==> src/rtl/pisa_mem_pkg.sv <==
// Shared constants and state type for the pixel-RAM access blocks.
//   ADDR_W        RAM word-address width
//   DATA_W        RAM word width
//   PIX_W         pixel width
//   PIX_PER_WORD  pixels packed into one RAM word
//   rd_state_t    reader FSM states
package pisa_mem_pkg;

  localparam int unsigned ADDR_W       = 19;
  localparam int unsigned DATA_W       = 32;
  localparam int unsigned PIX_W        = 8;
  localparam int unsigned PIX_PER_WORD = DATA_W / PIX_W;

  typedef enum logic [1:0] {
    IDLE  = 2'd0,
    FETCH = 2'd1,
    DRAIN = 2'd2,
    DONE  = 2'd3
  } rd_state_t;

endpackage

==> src/rtl/pix_word_fifo.sv <==
// Synchronous word FIFO between the RAM read return and the pixel unpacker.
//   clock, reset  rising-edge clock, synchronous active-high reset
//   push/push_data  write a word (accepted when not full, or when popping too)
//   pop/pop_data    read the head word; pop_data is the current head
//   full, empty     occupancy flags
//   count           number of stored words (0..DEPTH)
module pix_word_fifo #(
  parameter int unsigned DATA_W = 32,
  parameter int unsigned DEPTH  = 4
) (
  input  logic                     clock,
  input  logic                     reset,
  input  logic                     push,
  input  logic [DATA_W-1:0]        push_data,
  input  logic                     pop,
  output logic [DATA_W-1:0]        pop_data,
  output logic                     full,
  output logic                     empty,
  output logic [$clog2(DEPTH):0]   count
);

  localparam int unsigned PTR_W = $clog2(DEPTH);
  localparam int unsigned CNT_W = PTR_W + 1;

  logic [DATA_W-1:0] mem [DEPTH];
  logic [PTR_W-1:0]  wr_ptr;
  logic [PTR_W-1:0]  rd_ptr;
  logic              do_push;
  logic              do_pop;

  assign full     = (count == CNT_W'(DEPTH));
  assign empty    = (count == '0);
  assign do_pop   = pop && !empty;
  // A full FIFO still takes a push when the head leaves in the same cycle.
  assign do_push  = push && (!full || do_pop);
  assign pop_data = mem[rd_ptr];

  always_ff @(posedge clock) begin
    if (do_push) begin
      mem[wr_ptr] <= push_data;
    end
  end

  always_ff @(posedge clock) begin
    if (reset) begin
      wr_ptr <= '0;
      rd_ptr <= '0;
      count  <= '0;
    end else begin
      if (do_push) begin
        wr_ptr <= wr_ptr + PTR_W'(1);
      end
      if (do_pop) begin
        rd_ptr <= rd_ptr + PTR_W'(1);
      end
      count <= count + CNT_W'(do_push) - CNT_W'(do_pop);
    end
  end

endmodule

==> src/rtl/ram_pixel_reader.sv <==
// Read master for one port of the pixel RAM. On start, fetches word_count
// consecutive words from base_addr and streams them out as pixels, lane 0
// first, with valid/ready handshaking. The RAM write controls are held idle.
//   clock, reset           rising-edge clock, synchronous active-high reset
//   start                  request, sampled only while idle
//   base_addr, word_count  transfer descriptor, captured on start
//   busy, done             transfer active / one-cycle completion pulse
//   address, byteena, data, wren   RAM port controls (read only)
//   q                      RAM read data, RD_LAT clocks after address
//   pix_data, pix_valid, pix_ready, pix_last   pixel stream
module ram_pixel_reader
  import pisa_mem_pkg::*;
#(
  parameter int unsigned ADDR_W = pisa_mem_pkg::ADDR_W,
  parameter int unsigned DATA_W = pisa_mem_pkg::DATA_W,
  parameter int unsigned PIX_W  = pisa_mem_pkg::PIX_W,
  parameter int unsigned RD_LAT = 1,
  parameter int unsigned FIFO_D = 4
) (
  input  logic              clock,
  input  logic              reset,
  input  logic              start,
  input  logic [ADDR_W-1:0] base_addr,
  input  logic [ADDR_W-1:0] word_count,
  output logic              busy,
  output logic              done,
  output logic [ADDR_W-1:0] address,
  output logic [3:0]        byteena,
  output logic [DATA_W-1:0] data,
  output logic              wren,
  input  logic [DATA_W-1:0] q,
  output logic [PIX_W-1:0]  pix_data,
  output logic              pix_valid,
  input  logic              pix_ready,
  output logic              pix_last
);

  localparam int unsigned PPW   = DATA_W / PIX_W;
  localparam int unsigned IDX_W = (PPW > 1) ? $clog2(PPW) : 1;
  localparam int unsigned CNT_W = $clog2(FIFO_D) + 1;

  rd_state_t         state;
  logic [ADDR_W-1:0] rd_ptr;
  logic [ADDR_W-1:0] issue_left;
  logic [ADDR_W-1:0] pop_left;
  logic [ADDR_W-1:0] addr_hold;

  logic [RD_LAT-1:0] rd_pipe;
  logic [RD_LAT-1:0] rd_pipe_n;
  logic [CNT_W-1:0]  in_flight;

  logic              fifo_full;
  logic              fifo_empty;
  logic              fifo_pop;
  logic [CNT_W-1:0]  fifo_count;
  logic [DATA_W-1:0] fifo_rd;

  logic              load;
  logic              credit;
  logic              issue;
  logic              ret;
  logic              accept;
  logic              last_byte;
  logic              last_pix;
  logic              drain_done;

  logic [DATA_W-1:0] word_q;
  logic [IDX_W-1:0]  byte_idx;
  logic              word_last;
  logic              valid_q;

  // ---------------------------------------------------------------
  // Issue side
  // ---------------------------------------------------------------
  assign load   = (state == IDLE) && start;
  // Words already buffered plus reads still in the RAM pipe must fit.
  assign credit = !fifo_full &&
                  (({1'b0, fifo_count} + {1'b0, in_flight}) < (CNT_W + 1)'(FIFO_D));
  assign issue  = (state == FETCH) && credit;
  assign ret    = rd_pipe[RD_LAT-1];

  // Address is driven straight from rd_ptr in the issue cycle so the RAM
  // sees it without an extra register stage; otherwise it holds.
  assign address = issue ? rd_ptr : addr_hold;

  assign busy    = (state == FETCH) || (state == DRAIN);
  assign done    = (state == DONE);
  assign byteena = '1;
  assign data    = '0;
  assign wren    = 1'b0;

  always_ff @(posedge clock) begin
    if (reset) begin
      state      <= IDLE;
      rd_ptr     <= '0;
      issue_left <= '0;
      addr_hold  <= '0;
    end else begin
      case (state)
        IDLE: begin
          if (start) begin
            rd_ptr     <= base_addr;
            issue_left <= word_count;
            state      <= (word_count == '0) ? DONE : FETCH;
          end
        end
        FETCH: begin
          if (issue) begin
            addr_hold  <= rd_ptr;
            rd_ptr     <= rd_ptr + ADDR_W'(1);
            issue_left <= issue_left - ADDR_W'(1);
            if (issue_left == ADDR_W'(1)) begin
              state <= DRAIN;
            end
          end
        end
        DRAIN: begin
          if (drain_done) begin
            state <= DONE;
          end
        end
        DONE: begin
          state <= IDLE;
        end
        default: begin
          state <= IDLE;
        end
      endcase
    end
  end

  // ---------------------------------------------------------------
  // Read-return tracking
  // ---------------------------------------------------------------
  always_comb begin
    rd_pipe_n    = '0;
    rd_pipe_n[0] = issue;
    for (int unsigned i = 1; i < RD_LAT; i++) begin
      rd_pipe_n[i] = rd_pipe[i-1];
    end
  end

  always_ff @(posedge clock) begin
    if (reset) begin
      rd_pipe   <= '0;
      in_flight <= '0;
    end else begin
      rd_pipe   <= rd_pipe_n;
      in_flight <= in_flight + CNT_W'(issue) - CNT_W'(ret);
    end
  end

  pix_word_fifo #(
    .DATA_W (DATA_W),
    .DEPTH  (FIFO_D)
  ) u_fifo (
    .clock     (clock),
    .reset     (reset),
    .push      (ret),
    .push_data (q),
    .pop       (fifo_pop),
    .pop_data  (fifo_rd),
    .full      (fifo_full),
    .empty     (fifo_empty),
    .count     (fifo_count)
  );

  // ---------------------------------------------------------------
  // Unpacker
  // ---------------------------------------------------------------
  assign accept     = valid_q && pix_ready;
  assign last_byte  = (byte_idx == IDX_W'(PPW - 1));
  // Refill on the same edge the final lane is taken so words stream
  // back to back without a bubble.
  assign fifo_pop   = !fifo_empty && (!valid_q || (accept && last_byte));
  assign last_pix   = valid_q && word_last && last_byte;
  assign drain_done = (in_flight == '0) && fifo_empty && accept && last_pix;

  assign pix_valid = valid_q;
  assign pix_last  = last_pix;
  // The word register shifts down one lane per accepted pixel.
  assign pix_data  = word_q[PIX_W-1:0];

  always_ff @(posedge clock) begin
    if (reset) begin
      word_q    <= '0;
      byte_idx  <= '0;
      word_last <= 1'b0;
      valid_q   <= 1'b0;
      pop_left  <= '0;
    end else begin
      if (load) begin
        pop_left <= word_count;
      end
      if (fifo_pop) begin
        word_q    <= fifo_rd;
        byte_idx  <= '0;
        valid_q   <= 1'b1;
        word_last <= (pop_left == ADDR_W'(1));
        pop_left  <= pop_left - ADDR_W'(1);
      end else if (accept) begin
        if (last_byte) begin
          valid_q <= 1'b0;
        end else begin
          word_q   <= word_q >> PIX_W;
          byte_idx <= byte_idx + IDX_W'(1);
        end
      end
    end
  end

endmodule

==> config.mk <==
export PLATFORM = asap7
export DESIGN_NAME = ram_pixel_reader
export DESIGN_NICKNAME = d
export VERILOG_FILES = /design/src/rtl/pisa_mem_pkg.sv /design/src/rtl/pix_word_fifo.sv /design/src/rtl/ram_pixel_reader.sv
export SDC_FILE = /design/constraint.sdc
export NUM_CORES = 1
export LEC_CHECK = 0
export BUFFER_PORTS_ARGS = -buffer_cell BUFx4_ASAP7_75t_R
export CELL_PAD_IN_SITES_DETAIL_PLACEMENT = 1
export CELL_PAD_IN_SITES_GLOBAL_PLACEMENT = 1
export CORE_MARGIN = 1
export CORE_UTILIZATION = 47
export CORNER = TC
export CTS_CLUSTER_SIZE = 25
export DETAILED_ROUTE_END_ITERATION = 10
export PLACE_DENSITY_LB_ADDON = 0.08
export REMOVE_ABC_BUFFERS = 1
export SYNTH_ARGS = -nofsm -noshare
export SYNTH_HDL_FRONTEND = slang
export SYNTH_SLANG_ARGS = --single-unit
==> constraint.sdc <==
# times in ps, capacitances in fF
create_clock -name clock -period 490 [get_ports clock]
set_clock_uncertainty 20 [all_clocks]
set_input_delay 49 -clock clock [delete_from_list [all_inputs] [get_ports clock]]
set_output_delay 49 -clock clock [all_outputs]
set_load 5 [all_outputs]
==> run metrics, run 1 <==
outcome finished, final reports clean; GRT M2 Usage 26.7%; post-synthesis sequential area ratio 38.1%; critical path's slowest cell DFFHQNx1; FF+latch count, synth 255; Initial Utilization 47.5%; vias in the first global route 14000; CP max FO 27; first-pass GRT wire length 7.34 mm; largest net degree at the start of global routing 98; slew margin rel. 25.2%; Crit path required time 421 ps; Main synth FF type DFFHQNx1; worst skew pair latency 100 ps; Peak VDD IR 3.66 mV; Post-CTS Setup Bufs 0; crit-path cells AO211x2 -> AND4x1 -> BUFx3 -> AOI21x1 -> BUFx4; fmax 2.19 GHz; busiest grt layer M2; Site Rows 75; fin crit share 93.2%; # port buffers 104; I/O Pins 142; nets 1864; DP Worst Slack 108 ps; reg2reg start u_fifo.count[0]; M4 usage 2.21%; HPWL Detailed 2.86 mm; M3 WL 2.29 mm; Remaining Overflow, GRT 0; critical path's largest stage delay 75 ps; Core Util, Final 53.6%; RSZ-0062 raised after global routing false; TNS Setup 0 ps; total CTS buffers 35; clk sinks 255; Post-Synthesis Cell Area 195 um2; final hold violations 0; Die ar. 501 um2; Final Max Tran Viols 0; routed vias 14900; Area Overhead vs Synth 12.9%; Critical Path End Type output pin; Synth async-reset ratio 0%; worst setup margin 33.5 ps; vias per inst 7.63; DR WL M4 374 um; maximum clock insertion buffer count 3; Lkg Pwr 199 nW; share of layout cells above drive strength 1 31.1%; most common cell after layout, fill and taps aside DFFHQNx1; endpoints failing setup 0; CTS tree built; drc violations 0; clk slew on worst S/H paths 15 ps; reg2reg setup slack 96 ps; M3 usage 23.1%; commonest non-fill, non-tap cells in the layout DFFHQNx1 (253), INVx1 (217), AO21x1 (196); Synth Instances 1620; synth warn 1; Final ANT Viol Nets 0; Routed WL 4.74 mm; placed cell count 1761; Startpoint Class flip-flop; overall fraction of global-route tracks in use 11.2%; GPL Wtd Cong 0.560; syn avg cell area 0.120 um2; # diodes 0; cell count of the worst reg-to-reg path 7; measured slew at the worst slew-check pin 239 ps; wire length on M2 1.95 mm; Crit Path Class flip-flop to output pin; post-route minimum period 457 ps; fin cells 1956; Die Span Y 22.4 um; WP data arrival 388 ps; H-tree Lvls 2; HP Class input pin to flip-flop; router iterations before antenna repair 4; reg2reg end pop_left[8]; WL/cell 2.42 um; core area 411 um2; Pwr per Cell Area 9900 nW/um2; Distinct cells, synth 37; Critical Path Start u_fifo.count[1]; Clock Tree Root BUFx4; crit path to address[14]; Iter 0 DRT Violations 328; Die X 22.4 um; Max-cap violations 0
## registers in the layout, indices dropped and copies added, names as in the netlist, 3 cells and up, named ones only
name,cells
rd_ptr,19
pop_left,19
in_flight,3
addr_hold,19
u_fifo.mem,128
u_fifo.count,3
issue_left,19
word_q,32
## worst min path at each step
stage / start / endpoint / cells past startpoint
floorplan: reset / issue_left[12] / 1
global route: base_addr[7] / rd_ptr[7] / 5
global placement: pop_left[16] / pop_left[16] / 1
CTS: base_addr[18] / rd_ptr[18] / 5
finish: base_addr[7] / rd_ptr[7] / 5
detailed placement: pop_left[14] / pop_left[14] / 1
## cell usage after synthesis, drive strengths merged (9+ instances only)
library cell | count | share of area, %
DFFHQN | 255 | 38
INV | 218 | 4.9
AO21 | 196 | 8.8
BUF | 177 | 6.7
AND3 | 132 | 5.9
OA21 | 105 | 5.5
NAND2 | 93 | 4.2
OA211 | 67 | 4.0
OR3 | 59 | 2.6
NOR2 | 49 | 2.2
AOI21 | 45 | 2.7
AND2 | 42 | 1.9
AO32 | 28 | 1.7
AND4 | 27 | 1.4
AOI211 | 25 | 2.2
OAI21 | 17 | 1.0
AOI221 | 14 | 1.5
OR4 | 11 | 0.58
AND5 | 9 | 0.54
## worst max-delay path, delay by kind of cell (launching register included)
kind	cells	cell delay [ps]
AOI/OAI and AO/OA	2	68
buffers and inverters	2	92
DFF	1	75
and+or+nand+nor	1	43
## cell type report
class | count | area (um2)
Tap cell | 150 | 4.37
Sequential cell | 255 | 74.4
Fill cell | 3016 | 191
Multi-Input combinational cell | 968 | 98.2
Inverter | 218 | 9.55
Clock buffer | 54 | 8.22
Timing Repair Buffer | 274 | 24.0
Tie cell | 37 | 1.62
## metal layers
| metal | share of wire (%) | up-vias |
|---|---|---|
| M1 | - | 5820 |
| M2 | 41 | 8242 |
| M3 | 48 | 744 |
| M4 | 7.9 | 128 |
| M5 | 2.6 | 0 |
| M6 | 0 | 0 |
| M7 | 0 | - |
## per-stage QoR
stage / power, mW / hold WS (ps) / area, um2
2_1_floorplan: 1.50 / 23.7 / 184
3_3_place_gp: 1.63 / 39.5 / 202
3_5_place_dp: 1.64 / 41.1 / 202
4_1_cts: 2.19 / 0.324 / 220
5_1_grt: 2.25 / 0.0199 / 220
6_report: 2.18 / 5.80 / 220
## timing repair
item | 4_1_cts | 5_1_grt
endpoints found under the hold margin | 191 | 5
hold buffers | 136 | 5
gates resized for setup | 0 | 1
setup endpoints to repair | 0 | 13
## where the power goes
group          switching, mW  internal [mW]  leakage, nW
Clock                  0.226          0.313         10.9
Combinational          0.356          0.343          131
Sequential            0.0941          0.849         57.0
## cell families (layout without fill, tap and decap cells)
kind of cell / count (synthesis) / in the layout / synth area share, %
AO/OA/AOI/OAI: 517 / 517 / 28.9
XOR/XNOR: 5 / 5 / 0.411
adder cells (fa/ha/maj): 1 / 1 / 0.105
buffers and inverters: 395 / 546 / 11.6
flip-flops: 255 / 255 / 38.1
other: 2 / 37 / 0.0448
AND/OR/NAND/NOR: 445 / 445 / 20.8
(Power assumes the default switching activity.)
==> inputs of run 2 (changes only) <==
--- a/config.mk
+++ b/config.mk
@@ -9,7 +9,7 @@
 export CELL_PAD_IN_SITES_DETAIL_PLACEMENT = 1
 export CELL_PAD_IN_SITES_GLOBAL_PLACEMENT = 1
 export CORE_MARGIN = 1
-export CORE_UTILIZATION = 47
+export CORE_UTILIZATION = 30
 export CORNER = TC
 export CTS_CLUSTER_SIZE = 25
 export DETAILED_ROUTE_END_ITERATION = 10
==> run 2 against run 1 <==
  * Core utilization fell by 20 points
  * Register-to-register slack barely moved
  * Combinational power barely moved
  * Highest routed layer unchanged
  * Largest power group unchanged
  * Largest cell class unchanged
  * Setup slack got worse by 9.4 ps
  * Cell count rose by 1.8%
  * Sequential share of layout area rose by 0.096 points
  * Clock-buffer cell count fell by 29
  * Sequential power barely moved
  * Non-clock buffer count fell by 26
  * Worst hold slack got worse by 1.9 ps
==> run metrics, run 2 (same netlist as run 1, synthesis figures left out) <==
Clock Power Share 23.9% (-0.8 points); Lkg Pwr 196 nW (-1.4%); Crit path required time 421 ps (about the same); internal power 1.46 mW (-2.9%); Clock Tree Root BUFx8; clk slew on worst S/H paths 18 ps (+4 ps); Die X 27.5 um (+23%); Die ar. 757 um2 (+51%); largest registers u_fifo.mem (128), word_q (32); CP max FO 39 (+44%); RSZ-0062 raised after global routing false; first-pass GRT wire length 8.02 mm (+9.2%); CTS tree built; Iter 0 DRT Violations 366 (+12%); outcome finished, final reports clean; worst skew pair latency 89 ps (-11 ps); drc violations 0 (unchanged); Top reg by flops u_fifo.mem; # port buffers 104 (unchanged); WL/cell 2.69 um (+11%); # diodes 0 (unchanged); Initial Utilization 30.2% (-17 points); WP data arrival 397 ps (+9 ps); Peak VDD IR 2.59 mV (-29%); Area Overhead vs Synth 12.6%; HPWL Detailed 3.22 mm (+13%); largest net degree at the start of global routing 99 (+1.0%); cell count of the worst reg-to-reg path 6 (-1); worst hold stages 4 (-1); Die Span Y 27.5 um (+23%); slew margin rel. 38.6% (+13 points); fill count 3788 (+26%); fmax 2.15 GHz (-2.0%); Site Rows 94 (+25%); Post-CTS Setup Bufs 0 (unchanged); vias per inst 7.42 (-2.9%); I/O Pins 142 (unchanged); Sequential Power Share 43.6% (+0.4 points); overall fraction of global-route tracks in use 8.30% (-2.9 points); combinational power share 32.5% (+0.4 points); nets 1820 (-2.4%); Final ANT Viol Nets 0 (unchanged); total CTS buffers 17 (-51%); Critical Path End Type output pin; clk sinks 255 (unchanged); Final Cell Area 220 um2 (-0.28%); Crit Path Class flip-flop to output pin; worst hold endpoint u_fifo.mem[0][25]; vias in the first global route 13800 (-1.4%); most common cell after layout, fill and taps aside DFFHQNx1; fin crit share 95.1% (+1.9 points); maximum clock insertion buffer count 3 (unchanged); Remaining Overflow, GRT 0 (unchanged); routed vias 14800 (-1.1%); router iterations before antenna repair 4 (unchanged); commonest non-fill, non-tap cells in the layout DFFHQNx1 (253), INVx1 (217), AO21x1 (196); Sw Pwr 694 uW (+2.7%); endpoints failing setup 0 (unchanged); measured slew at the worst slew-check pin 197 ps (-42.8 ps); core area 646 um2 (+57%); share of layout cells above drive strength 1 29.1% (-2.0 points); Max-cap violations 0 (unchanged); HP Class input pin to flip-flop; hold_sp q[25]; TNS Setup 0 ps (unchanged); number of flip-flops in the largest register 128 (unchanged); final hold violations 0 (unchanged); post-route minimum period 466 ps (+9.40 ps); reg2reg start byte_idx[0]; sw frac 32.2% (+1.2 points); DP Worst Slack 102 ps (-5.85 ps); Pwr per Cell Area 9810 nW/um2 (-0.88%); DP Area 204 um2 (+1.3%); Final Max Tran Viols 0 (unchanged); reg2reg setup slack 97 ps (about the same); Core Util, Final 34.0% (-20 points); GPL Wtd Cong 0.538 (-3.9%); H-tree Lvls 1 (-1); Routed WL 5.36 mm (+13%); WHS 3.94 ps (-1.86 ps); worst setup margin 24.1 ps (-9.40 ps); Startpoint Class flip-flop; reg2reg end u_fifo.mem[2][14]
[run 2: power by group through the flow]
stage / sequential (mW) / combinational, mW / clock (mW)
after global routing: 0.948 / 0.740 / 0.545
after detailed placement: 0.964 / 0.686 / 0
after floorplan: 0.959 / 0.541 / 0
after global placement: 0.964 / 0.684 / 0
final: 0.941 / 0.701 / 0.515
after CTS: 0.943 / 0.705 / 0.526
[run 2: layout make-up]
class	instances	area, um2	share of cell area, %
tie	37	1.62	0.737
timing repair buffer	248	22.1	10.1
tap	236	6.88	3.13
clock buffer	25	6.36	2.89
inverter	218	9.55	4.35
clock inverter	4	0.612	0.279
sequential	255	74.4	33.9
multi-input combinational	968	98.2	44.7
[run 2: critical path, stage by stage, from the launching register on]
cell and delay, ps:
DFFHQNx1 76, AO211x2 49, AND4x1 43, BUFx4f 50, AOI21x1 23, BUFx4 37
[run 2: metal layers]
metal / up-vias / wire length (um) / global-route usage, % / part of all wire [%]
M1: 5725 / - / - / -
M7: - / 0 / 0 / 0
M3: 496 / 2570 / 16.9 / 48
M4: 112 / 221 / 1.15 / 4.1
M2: 8432 / 2440 / 20.9 / 45
M5: 0 / 129 / 1.32 / 2.4
M6: 0 / 0 / 0 / 0
[run 2: repair_timing]
| action | 4_1_cts | 5_1_grt |
|---|---|---|
| resized for setup | 0 | 3 |
| endpoints found under the hold margin | 189 | 0 |
| hold buffers | 112 | 0 |
| endpoints found under the setup margin | 0 | 6 |
[run 2: per-stage QoR]
stage	cells	power (mW)
after floorplan	1478	1.50
after global placement	1850	1.65
after detailed placement	1850	1.65
after CTS	1991	2.17
after global routing	1991	2.23
final	1991	2.16
[run 2: worst max-delay path by stage]
stage	start	slack, ps	endpoint	depth (start not counted)
floorplan	u_fifo.wr_ptr[1]	-271	u_fifo.mem[2][0]	3
CTS	u_fifo.count[2]	18	address[12]	5
detailed placement	byte_idx[0]	102	u_fifo.mem[0][26]	6
finish	u_fifo.count[1]	24	address[12]	5
global placement	byte_idx[0]	108	u_fifo.mem[2][20]	6
global route	u_fifo.count[1]	4	address[12]	5
==> inputs of run 3 (changes only) <==
--- a/config.mk
+++ b/config.mk
@@ -5,6 +5,7 @@
 export SDC_FILE = /design/constraint.sdc
 export NUM_CORES = 1
 export LEC_CHECK = 0
+export ABC_AREA = 1
 export BUFFER_PORTS_ARGS = -buffer_cell BUFx4_ASAP7_75t_R
 export CELL_PAD_IN_SITES_DETAIL_PLACEMENT = 1
 export CELL_PAD_IN_SITES_GLOBAL_PLACEMENT = 1
==> run 3 against run 2 <==
  * Register-to-register slack got worse by 43 ps
  * Largest cell class unchanged
  * Sequential cell count unchanged
  * Setup slack got worse by 2.3 ps
  * Clock power decreased by 1%
==> run metrics, run 3 <==
outcome finished, final reports clean; Initial Utilization 30.2% (about the same); Remaining Overflow, GRT 0 (unchanged); Startpoint Class flip-flop; most common cell after layout, fill and taps aside AO21x1; Peak VDD IR 3.63 mV (+40%); Synth Instances 1563 (-3.5%); hold_sp word_count[2]; Clock Power Share 14.8% (-9.1 points); WHS 7.02 ps (+3.08 ps); largest registers u_fifo.mem (128), word_q (32); post-synthesis sequential area ratio 38.9% (+0.81 points); clk sinks 255 (unchanged); PnR Total Power 3.44 mW (+59%); CTS tree built; worst skew pair latency 88 ps (about the same); core area 632 um2 (-2.1%); number of flip-flops in the largest register 128 (unchanged); vias per inst 6.64 (-11%); endpoints failing setup 0 (unchanged); Critical Path Start state[0]; slew margin rel. 38.8% (+0.20 points); fin crit share 95.6% (+0.47 points); Max-cap violations 0 (unchanged); syn avg cell area 0.122 um2 (+1.5%); synth warn 1 (unchanged); HP Class input pin to flip-flop; Sw Pwr 1.36 mW (+96%); Area Overhead vs Synth 13.3%; total CTS buffers 17 (unchanged); Distinct cells, synth 40 (+8.1%); I/O Pins 142 (unchanged); Sequential Power Share 34.9% (-8.7 points); Die X 27.2 um (-0.98%); CP max FO 41 (+5.1%); Final Max Tran Viols 0 (unchanged); WP data arrival 399 ps (+2 ps); reg2reg start state[0]; largest area contributor in the netlist DFFHQNx1; largest net degree at the start of global routing 65 (-34%); router iterations before antenna repair 4 (unchanged); cell count of the worst reg-to-reg path 9 (+3); TNS Setup 0 ps (unchanged); final hold violations 0 (unchanged); first-pass GRT wire length 7.06 mm (-12%); Crit path required time 421 ps (about the same); measured slew at the worst slew-check pin 196 ps (-0.639 ps); maximum clock insertion buffer count 3 (unchanged); Routed WL 4.61 mm (-14%); Crit Path Class flip-flop to output pin; share of layout cells above drive strength 1 25.8% (-3.4 points); worst setup margin 21.7 ps (-2.31 ps); WL/cell 2.35 um (-13%); Final ANT Viol Nets 0 (unchanged); worst hold stages 5 (+1); Clock Tree Root BUFx8; clk slew on worst S/H paths 15 ps (-3 ps); count leader, synth AO21x1; Synth top area share 38.9% (+0.81 points); H-tree Lvls 1 (unchanged); nets 1796 (-1.3%); Die ar. 742 um2 (-1.9%); Lkg Pwr 182 nW (-7.1%); Site Rows 93 (-1.1%); vias in the first global route 13000 (-6.3%); Die Span Y 27.2 um (-0.98%); top cells by count, synth AO21x1 (323), DFFHQNx1 (255), NOR2x1 (198); # diodes 0 (unchanged); Critical Path End Type output pin; Pwr per Cell Area 15900 nW/um2 (+62%); Post-Synthesis Cell Area 191 um2 (-2.1%); sw frac 39.6% (+7.4 points); HPWL Detailed 2.95 mm (-8.5%); Iter 0 DRT Violations 167 (-54%); RSZ-0062 raised after global routing false; GPL Wtd Cong 0.549 (+2.1%); combinational power share 50.3% (+18 points); overall fraction of global-route tracks in use 7.44% (-0.86 points); drc violations 0 (unchanged); post-route minimum period 468 ps (+2.31 ps); commonest non-fill, non-tap cells in the layout AO21x1 (323), DFFHQNx1 (254), NOR2x1 (198); internal power 2.08 mW (+42%); Synth async-reset ratio 0% (unchanged); routed vias 13000 (-12%); Main synth FF type DFFHQNx1; Top reg by flops u_fifo.mem; # port buffers 104 (unchanged); DP Worst Slack 47.0 ps (-55.4 ps); fmax 2.14 GHz (-0.49%); FF+latch count, synth 255 (unchanged); Area contributors post-synth DFFHQNx1 (39%), AO21x1 (15%), NOR2x1 (9.1%)
run 3: changes by cell type in the layout (fill, tap and decap cells not counted), sizes merged, moves of 24 or more:
cell and change:
INV -86, OA21 -39, NOR2 +152, OA211 -65, OR3 -48, AO21 +137, NAND2 +30, AOI21 +52
AND3 -94, AO32 -24
run 3: cell type report:
type	instances	area, um2
flip-flops and latches	255	74.4
fillers	3613	415
repair buffers	244	21.8
clock inverters	3	0.292
well taps	233	6.79
multi-input cells	1034	99.3
tie cells	37	1.62
inverters	132	5.95
clock buffers	26	6.43
run 3: power by group through the flow:
stage          clock, mW  combinational [mW]  sequential (mW)
2_1_floorplan          0                1.42             1.23
3_3_place_gp           0                1.72             1.22
3_5_place_dp           0                1.73             1.22
4_1_cts            0.523                1.75             1.20
5_1_grt            0.538                1.83             1.22
6_report           0.510                1.73             1.20
run 3: final timing paths:
| kind | to | slack, ps |
|---|---|---|
| setup / recovery | address[17] | 22 |
| hold / removal | pop_left[2] | 7 |
| setup reg to reg | issue_left[11] | 54 |
| hold reg to reg | issue_left[10] | 33 |
run 3: what timing repair did:
item / in CTS / in global routing
hold buffers: 114 / 0
hold endpoints to repair: 178 / 0
setup buffers: 0 / 0
gates resized for setup: 0 / 2
endpoints found under the setup margin: 0 / 10
run 3: per-layer routing:
layer	track usage (%)	share of wire (%)	routed length, um	up-vias
M1	-	-	-	5371
M2	18.2	46	2120	7249
M3	15.3	47	2190	307
M4	1.25	3.8	173	108
M5	1.31	2.8	129	0
M6	0	0	0	0
M7	0	0	0	-
run 3: per-stage QoR:
step	area, um2	std cells	util, %
after floorplan	181	1458	-
after global placement	201	1821	31.9
after detailed placement	201	1821	31.9
after CTS	216	1964	34.3
after global routing	216	1964	34.3
final	216	1964	34.3
run 3: worst max-delay path: stages, from the launching register on:
cell and delay (ps):
DFFHQNx1 61, INVx3 28, NAND2x2 27, NOR2x1 17, NAND3x1 21, BUFx4f 56
NOR2x1 22, AO21x1 28, BUFx4 33
run 3: kinds of logic (layout without fill, tap and decap cells):
logic type | Yosys count | in the layout | synth area share, %
AOI/OAI and AO/OA | 554 | 554 | 28.6
xor gates and xnor gates | 12 | 12 | 1.01
adders and majority gates | 1 | 1 | 0.107
buffers and inverters | 272 | 405 | 9.09
DFF | 255 | 255 | 38.9
other | 2 | 37 | 0.0458
and+or+nand+nor | 467 | 467 | 22.2
